## config.mk

```make
export PLATFORM = asap7
export DESIGN_NAME = dmi_rsp_engine
export DESIGN_NICKNAME = d
export VERILOG_FILES = /design/src/rtl/dmi_rsp_engine.sv
export SDC_FILE = /design/constraint.sdc
export NUM_CORES = 1
export LEC_CHECK = 0
export BUFFER_PORTS_ARGS = -buffer_cell BUFx4_ASAP7_75t_R
export CORE_ASPECT_RATIO = 1.75
export CORE_MARGIN = 2
export CORE_UTILIZATION = 55
export CORNER = BC
export DETAILED_ROUTE_END_ITERATION = 16
export PLACE_DENSITY = 0.88
export SETUP_SLACK_MARGIN = 2.0
export SYNTH_ARGS = -nofsm -noshare
export SYNTH_HDL_FRONTEND = slang
export SYNTH_SLANG_ARGS = --single-unit
```

## constraint.sdc

```tcl
# times in ps, capacitances in fF
create_clock -name clk -period 934 [get_ports clk]
set_input_delay 93.4 -clock clk [delete_from_list [all_inputs] [get_ports clk]]
set_output_delay 93.4 -clock clk [all_outputs]
set_load 2 [all_outputs]
```

## src/rtl/dmi_rsp_engine.sv

```systemverilog
// ---------------------------------------------------------------------------
// dmi_rsp_engine
//   DMI responder on the debug-module side of the DMI link. It takes request
//   packets coming out of the request-direction CDC, performs the register
//   access on the debug-module register bus, and hands a response packet to
//   the response-direction CDC over a valid/ready port. Only one transaction
//   is in flight at a time, and a bus timeout guards against a silent target.
//
// Parameters
//   ABITS    DMI address width
//   TIMEOUT  max cycles spent waiting for reg_ack_i (0 = wait forever)
//
// Ports
//   clk, rst       clock, asynchronous active-high reset
//   req_vld_i/rdy  request handshake; payload {addr, data[31:0], op[1:0]}
//                  op 0=nop 1=read 2=write 3=reserved
//   rsp_vld_o/rdy  response handshake; payload {data[31:0], resp[1:0]}
//                  resp 0=success 2=failed
//   reg_req_o      register access request, held until ack or timeout
//   reg_we_o       1=write 0=read
//   reg_addr_o     register address
//   reg_wdata_o    write data
//   reg_ack_i      single-cycle completion pulse
//   reg_rdata_i    read data, sampled with reg_ack_i
//   reg_err_i      access error, sampled with reg_ack_i
// ---------------------------------------------------------------------------
module dmi_rsp_engine #(
  parameter int ABITS   = 7,
  parameter int TIMEOUT = 255
) (
  input  logic             clk,
  input  logic             rst,
  input  logic             req_vld_i,
  input  logic [ABITS+33:0] req_pld_i,
  output logic             req_rdy_o,
  output logic             rsp_vld_o,
  output logic [33:0]      rsp_pld_o,
  input  logic             rsp_rdy_i,
  output logic             reg_req_o,
  output logic             reg_we_o,
  output logic [ABITS-1:0] reg_addr_o,
  output logic [31:0]      reg_wdata_o,
  input  logic             reg_ack_i,
  input  logic [31:0]      reg_rdata_i,
  input  logic             reg_err_i
);

  // Counter keeps at least one bit so a TIMEOUT of 0 still elaborates cleanly.
  localparam int CW = (TIMEOUT > 0) ? $clog2(TIMEOUT + 1) : 1;
  localparam bit TO_EN = (TIMEOUT != 0);
  localparam logic [CW-1:0] CNT_LAST = TO_EN ? CW'(TIMEOUT - 1) : '0;

  localparam logic [1:0] ST_IDLE   = 2'd0;
  localparam logic [1:0] ST_ACCESS = 2'd1;
  localparam logic [1:0] ST_RESP   = 2'd2;

  localparam logic [1:0] OP_NOP   = 2'd0;
  localparam logic [1:0] OP_READ  = 2'd1;
  localparam logic [1:0] OP_WRITE = 2'd2;

  localparam logic [1:0] RESP_OK   = 2'd0;
  localparam logic [1:0] RESP_FAIL = 2'd2;

  logic [1:0]       state_q, state_d;
  logic [CW-1:0]    cnt_q, cnt_d;
  logic             we_q, we_d;
  logic [ABITS-1:0] addr_q, addr_d;
  logic [31:0]      wdata_q, wdata_d;
  logic [33:0]      rsp_pld_q, rsp_pld_d;

  logic [ABITS-1:0] req_addr;
  logic [31:0]      req_data;
  logic [1:0]       req_op;
  logic             req_fire;

  assign req_addr = req_pld_i[ABITS+33:34];
  assign req_data = req_pld_i[33:2];
  assign req_op   = req_pld_i[1:0];

  // Ready is withheld while reset is asserted even though the state already
  // reads IDLE, so nothing can be accepted across the reset release edge.
  assign req_rdy_o = (state_q == ST_IDLE) && !rst;
  assign req_fire  = req_vld_i && req_rdy_o;

  assign rsp_vld_o   = (state_q == ST_RESP);
  assign rsp_pld_o   = rsp_pld_q;
  assign reg_req_o   = (state_q == ST_ACCESS);
  assign reg_we_o    = we_q;
  assign reg_addr_o  = addr_q;
  assign reg_wdata_o = wdata_q;

  // Next-state logic. The response payload is captured once on entry to
  // RESP and then held untouched until the response handshake completes.
  always_comb begin
    state_d   = state_q;
    cnt_d     = cnt_q;
    we_d      = we_q;
    addr_d    = addr_q;
    wdata_d   = wdata_q;
    rsp_pld_d = rsp_pld_q;

    case (state_q)
      ST_IDLE: begin
        if (req_fire) begin
          if (req_op == OP_READ || req_op == OP_WRITE) begin
            addr_d  = req_addr;
            wdata_d = req_data;
            we_d    = (req_op == OP_WRITE);
            cnt_d   = '0;
            state_d = ST_ACCESS;
          end else if (req_op == OP_NOP) begin
            rsp_pld_d = {32'h0, RESP_OK};
            state_d   = ST_RESP;
          end else begin
            rsp_pld_d = {32'h0, RESP_FAIL};
            state_d   = ST_RESP;
          end
        end
      end

      ST_ACCESS: begin
        // Saturating count; an ack on the final timeout cycle still wins.
        if (cnt_q != '1) begin
          cnt_d = cnt_q + 1'b1;
        end
        if (reg_ack_i) begin
          rsp_pld_d = {(we_q ? 32'h0 : reg_rdata_i), (reg_err_i ? RESP_FAIL : RESP_OK)};
          state_d   = ST_RESP;
        end else if (TO_EN && (cnt_q == CNT_LAST)) begin
          rsp_pld_d = {32'h0, RESP_FAIL};
          state_d   = ST_RESP;
        end
      end

      ST_RESP: begin
        if (rsp_rdy_i) begin
          state_d = ST_IDLE;
        end
      end

      default: begin
        state_d = ST_IDLE;
      end
    endcase
  end

  // State and datapath registers; reset drops any transaction in flight.
  always_ff @(posedge clk or posedge rst) begin
    if (rst) begin
      state_q   <= ST_IDLE;
      cnt_q     <= '0;
      we_q      <= 1'b0;
      addr_q    <= '0;
      wdata_q   <= '0;
      rsp_pld_q <= '0;
    end else begin
      state_q   <= state_d;
      cnt_q     <= cnt_d;
      we_q      <= we_d;
      addr_q    <= addr_d;
      wdata_q   <= wdata_d;
      rsp_pld_q <= rsp_pld_d;
    end
  end

endmodule

```

==> results of run 1 <==
area by class of cell:
class	instances	area, µm²	share of cell area (%)
multi-input combinational	169	17.93	23.16
clock buffer	10	1.094	1.412
sequential	83	31.46	40.63
tap	96	2.799	3.615
clock inverter	6	0.7873	1.017
tie	84	3.674	4.745
timing repair buffer	156	15.89	20.52
inverter	86	3.791	4.895
power by group through the flow:
stage | registers [mW] | clock network (mW) | logic [mW]
finish | 0.196 | 0.0832 | 0.210
global route | 0.199 | 0.0877 | 0.220
CTS | 0.196 | 0.0839 | 0.212
detailed placement | 0.199 | 0 | 0.211
global placement | 0.199 | 0 | 0.208
floorplan | 0.196 | 0 | 0.127
final timing paths:
kind,startpoint,end,slack [ps],depth (start not counted)
worst max-delay path,req_pld_i[1],reg_wdata_o[21],636,6
worst min-delay path,cnt_q[6],cnt_q[6],46,1
worst max register to register,state_q[1],reg_wdata_o[21],637,5
worst min register to register,cnt_q[6],cnt_q[6],46,1
max in group asynchronous,rst,rsp_pld_o[6],755,3
min in group asynchronous,rst,reg_we_o,72,2
cells by family (layout without fill, tap and decap cells):
group,after synthesis,count (layout),share of synthesized area [%]
flops,83,83,57.50
buf+inv,103,258,9.592
other cells,2,84,0.1599
xor+xnor,1,1,0.2931
simple gates,75,75,12.50
compound gates,93,93,19.96
flip-flops by register name, summed over array words and instances (netlist names):
| register | cells |
|---|---|
| state_q | 2 |
| reg_we_o | 1 |
| reg_addr_o | 7 |
| reg_wdata_o | 32 |
| rsp_pld_o | 33 |
| cnt_q | 8 |
through the flow:
stage | instances | util [%] | power, mW | instance area [µm²]
after floorplan | 439 | - | 0.3232 | 58.31
after global placement | 674 | 78.23 | 0.4074 | 75.55
after detailed placement | 674 | 78.23 | 0.4104 | 75.55
after CTS | 690 | 80.18 | 0.4920 | 77.43
after global routing | 690 | 80.18 | 0.5058 | 77.43
final | 690 | 80.18 | 0.4894 | 77.43
cells in the mapped netlist:
master,instances,area share [%]
NAND2x2,1,0.27
INVx1,85,6.8
NAND2x1,47,7.5
AO21x1,7,1.1
OR3x1,7,1.1
OR4x1,5,0.93
OAI21x1,4,0.85
BUFx3,1,0.16
NOR2x1,2,0.32
AO22x2,28,7.5
BUFx2,13,1.7
AND3x1,4,0.64
AOI21x1,1,0.21
NAND3x1,1,0.29
AND5x1,1,0.21
DFFASRHQNx1,83,58
TIEHIx1,1,0.080
BUFx6f,3,0.80
AO221x2,1,0.29
AND2x2,2,0.32
OAI22x1,1,0.27
AND4x1,1,0.19
OA21x2,46,8.6
XNOR2x2,1,0.29
OA211x2,1,0.21
TIELOx1,1,0.080
INVx2,1,0.11
AO22x1,4,0.96
OR5x1,1,0.21
OR2x2,3,0.48
layer usage:
metal | GRT usage (%) | up-vias
M5 | 6.648 | 0
M4 | 3.927 | 114
M7 | 0 | -
M1 | - | 1508
M6 | 0 | 0
M3 | 16.57 | 275
M2 | 14.36 | 2094
worst max-delay path, cell delays in order:
cell and delay, ps:
BUFx4 17, XNOR2x2 29, OR4x2 61, BUFx3 64, NAND2x1 23, OA21x2 18
==> results.md, run 1 <==
- Area grow syn2layout: 41.51%
- Die Height: about 17 µm
- Setup Fix Bufs, Post-CTS: 0
- Number of distinct library cells after synthesis: 30
- DP HPWL: approximately 1100 µm
- Gr ovfl total: 0
- Crit path launch type: input pin
- Post-cts repair resize count: 0
- Worst VDD drop: roughly 1.5 mV
- Setup TNS: 0 ps
- Clock Power Share: ~17%
- FILL cells: slightly below 500
- Initial Utilization: 56.66%
- Via density: 5.784
- Max Slew Vio Count: 0
- Slew headroom: approximately 51%
- Outcome: finished clean
- Htree depth: 3
- Final period util: 31.92%
- First-pass GRT wire length: approximately 2100 µm
- Fin Clk Skew: between 3 and 4 ps
- Avg Inst Size Synth: 0.1533 µm²
- I/O Buffers: 154
- DRC Markers: 0
- Fmax: 3.355 GHz
- Nets@finish: 668
- CTS tree: done
- CTS clk-pin slew, worst paths: between 15 and 20 ps
- Starting DRT DRC Count: ~150
- CP Max Fanout: 56
- Mean routed wirelength per cell: 2.006 µm
- Sequential Power Share: 40.1%
- Fraction of layout cells with a size suffix above 1: 43.43%
- Setup ws final: about 640 ps
- CTS Hold Bufs: 0
- Hold crit path type: register to register
- Core area: approximately 97 µm²
- Synth Cell Area: ~55 µm²
- Worst slew pin tran: 156.7 ps
- Antenna Nets Post-Route: 0
- Synth warn: 1
- Post-Synthesis Cells: 357
- Most common cell after layout, fill and taps aside: BUFx4
- Final Setup Violations: 0
- Gp weighted congestion: 0.5718
- GRT Total Usage: 8.397%
- Leak: 39.53 nW
- Commonest non-fill, non-tap cells in the layout: 163 x BUFx4, 84 x INVx1, 83 x DFFASRHQNx1, 83 x TIEHIx1, 47 x NAND2x1
- Critical Path AT: between 300 and 400 ps
- Hold Violations, Final: 0
- Buffer depth of the longest clock path: 2
- # clock sinks: 83
- Via count: 3991
- Detail Route M3 WL: 663 µm
- #FFs+latches synth: 83
- Critical path required time: around 970 ps
- Root Buffer: BUFx4
- Antenna cell count: 0
- Sw Ratio: 34.64%
- RSZ-0062 raised after global routing: no
- Combinational share of power: a little over two fifths
- Place WS: 600.2 ps
- Pre-antenna DRT Iters: 4
- Clock Latency Late Sink: 48 ps
- Int Power: 0.3198 mW
- Min Clock Period, post-route: between 200 and 300 ps
- Min Hold Slack: roughly 46 ps
- M4 WL: ~140 µm
- NetSw: 0.1695 mW
- CTS buffer count: 9
- Post-synthesis sequential area ratio: 57.50%
- Max-cap violations: 0
- Largest net degree at the start of global routing: 57
- Routed WL: between 1000 and 1500 µm
- Vias in the first global route: 4010
- Pwr Density: 6320 nW/µm²
- Die area: 198.4 µm²
- Num ports: between 150 and 200
- Max Used Layer: M5
- # rows: 48
- Die X: 11.54 µm
- CP Capture Type: register
- WL M2: 403 µm
- CP Class: input pin to register
(Power assumes the default switching activity.)
==> run 2, diff against run 1 <==
Settings changed: CORE_UTILIZATION 55 to 46, PLACE_DENSITY 0.88 to 0.79.
Clock period 934 ps to 245 ps, I/O delays scaled along.
==> run 2 against run 1 <==
Against the previous run:
- non-clock buffer count up 88
- final cell count grew 14%
- register-to-register slack got worse by 610 ps
- via count is 13% higher
- hold slack worse by 44 ps
==> results.md, run 2 (synthesis gave the netlist of run 1 again) <==
- WHS Path Cells: 3
- DP HPWL: roughly 1200 µm
- Core area: 114.5 µm²
- CP Class: register to primary output
- Sw Ratio: between 30% and 40%
- DRC Markers: 0
- Initial Utilization: 47.80%
- Starting DRT DRC Count: 155
- Finished Cell Area: roughly 84 µm²
- NetSw: between 0.6 and 0.7 mW
- WP buf/inv: 3
- Routed WL: approximately 1500 µm
- Int Power: about 1.3 mW
- Pwr Density: 22750 nW/µm²
- Cell Area, Placed: 76.52 µm²
- Setup Fix Bufs, Post-CTS: 0
- Nets@finish: 756
- Min Hold Slack: 2.523 ps
- Largest net degree at the start of global routing: 47
- Area of the multi-input gates: 17.93 µm²
- Pre-antenna DRT Iters: 4
- Final Setup Violations: 0
- Worst slew pin tran: 126.4 ps
- Detail Route M3 WL: about 770 µm
- Via density: 5.735
- R2R Path Start: cnt_q[4]
- FF-to-FF path depth: 5
- Antenna cell count: 0
- Num ports: 156
- Slowest cell on the critical path: DFFASRHQNx1
- Hold path startpoint: reg_rdata_i[9]
- Gr ovfl total: 0
- WL M2: between 400 and 500 µm
- CP Cell Sequence: INVx1, NAND2x2, INVx2, BUFx4
- Post-cts repair resize count: 0
- First-pass GRT wire length: roughly 2300 µm
- Max-cap violations: 0
- Slew headroom: 60.51%
- Max incr delay on CP: 55 ps
- Max Slew Vio Count: 0
- CTS buffer count: 9
- Seq. cell area: 31.46 µm²
- Max reg flops: 33
- Gp weighted congestion: 0.5639
- FILL cells: 549
- Clock Latency Late Sink: 48 ps
- Die Height: 18.43 µm
- Fmax: ~4.5 GHz
- Min Clock Period, post-route: 222.7 ps
- Hold crit path type: input pin to register
- Area grow syn2layout: 53.74%
- Via count: roughly 4500
- CTS tree: done
- Commonest non-fill, non-tap cells in the layout: 163 x BUFx4, 84 x INVx1, 83 x DFFASRHQNx1, 83 x TIEHIx1, 81 x BUFx2
- Combinational share of power: 44.1%
- CP Capture Type: primary output
- Sequential Power Share: 38.9%
- CTS clk-pin slew, worst paths: 22 ps
- GRT Total Usage: 7.946%
- Final Core Density: 73.48%
- Leak: 44.11 nW
- Fraction of layout cells with a size suffix above 1: 50.73%
- # clock sinks: 83
- Htree depth: 3
- Crit path launch type: register
- Delay-heaviest family, CP: buffers and inverters
- Root Buffer: BUFx4
- Hold Violations, Final: 0
- Fin Clk Skew: ~3.8 ps
- Most common cell after layout, fill and taps aside: BUFx4
- Outcome: finished clean
- Dpl cells: between 600 and 700
- M4 WL: 163 µm
- Die area: ~230 µm²
- Clock Power Share: 17.0%
- Mean routed wirelength per cell: 1.903 µm
- Critical path required time: 221 ps
- Die X: around 12 µm
- Min-Delay Endpoint: rsp_pld_o[11]
- I/O Buffers: 154
- RSZ-0062 raised after global routing: no
- RR Endpoint: rsp_pld_o[31]
- Vias in the first global route: 4370
- CP Max Fanout: 10
- Critical Path AT: approximately 200 ps
- Setup TNS: 0 ps
- Post-route insts no fill: 786
- Worst VDD drop: between 7 and 8 mV
- # rows: 52
- Antenna Nets Post-Route: 0
- Setup slack, reg-to-reg: 30 ps
- Buffer depth of the longest clock path: 2
- Final period util: roughly 90%
==> run 2: cell types whose count changed in the layout (fill, tap and decap cells not counted) <==
cell	previous run	this run
INVx4	3	2
BUFx6f	0	2
INVx3	0	1
BUFx12	0	1
CKINVDCx5p33	1	0
BUFx2	0	81
BUFx8	1	0
INVx5	2	3
BUFx3	2	7
==> run 2: layer usage <==
layer	vias to the layer above	global-route usage, %	part of all wire [%]
M1	1684	-	-
M2	2386	14.17	30
M3	324	16.80	51
M4	114	3.665	11
M5	0	4.202	8.0
M6	0	0	0
M7	-	0	0
==> run 2: area by class of cell <==
type	count	area share, %
sequential	83	37.40
timing repair buffer	244	26.78
multi-input combinational	169	21.32
inverter	86	4.506
tie	84	4.367
tap	104	3.605
clock buffer	10	1.369
clock inverter	6	0.6586
==> run 2: worst max-delay path by stage <==
stage / slack [ps] / start / end / depth (start not counted)
after floorplan: 23 / rst / rsp_pld_o[2] / 5
after global placement: 41 / cnt_q[6] / rsp_pld_o[26] / 5
after detailed placement: 37 / cnt_q[4] / rsp_pld_o[31] / 5
after CTS: 22 / state_q[0] / reg_req_o / 4
after global routing: 14 / state_q[0] / reg_req_o / 4
final: 22 / state_q[0] / reg_req_o / 4
==> run 2: timing repair <==
action	in CTS	in global routing
endpoints found under the hold margin	72	9
hold buffers	72	9
endpoints found under the setup margin	0	0
==> run 2: metrics by stage <==
| stage | setup WS [ps] | power, mW |
|---|---|---|
| CTS | 22.36 | 1.921 |
| global placement | 41.30 | 1.564 |
| global route | 13.66 | 1.980 |
| floorplan | 23.17 | 1.230 |
| finish | 22.30 | 1.914 |
| detailed placement | 37.36 | 1.574 |
==> run 2: worst reg2reg max path, stage by stage (launching register included) <==
cell	delay, ps
DFFASRHQNx1	56
OR4x1	35
OR5x1	38
AO221x2	30
BUFx3	24
AO22x1	27
==> run 2: power groups by stage <==
stage | sequential (mW) | combinational, mW | clock [mW]
after detailed placement | 0.756 | 0.818 | 0
after CTS | 0.744 | 0.847 | 0.331
after global placement | 0.753 | 0.811 | 0
after floorplan | 0.745 | 0.485 | 0
final | 0.744 | 0.843 | 0.326
after global routing | 0.753 | 0.881 | 0.346
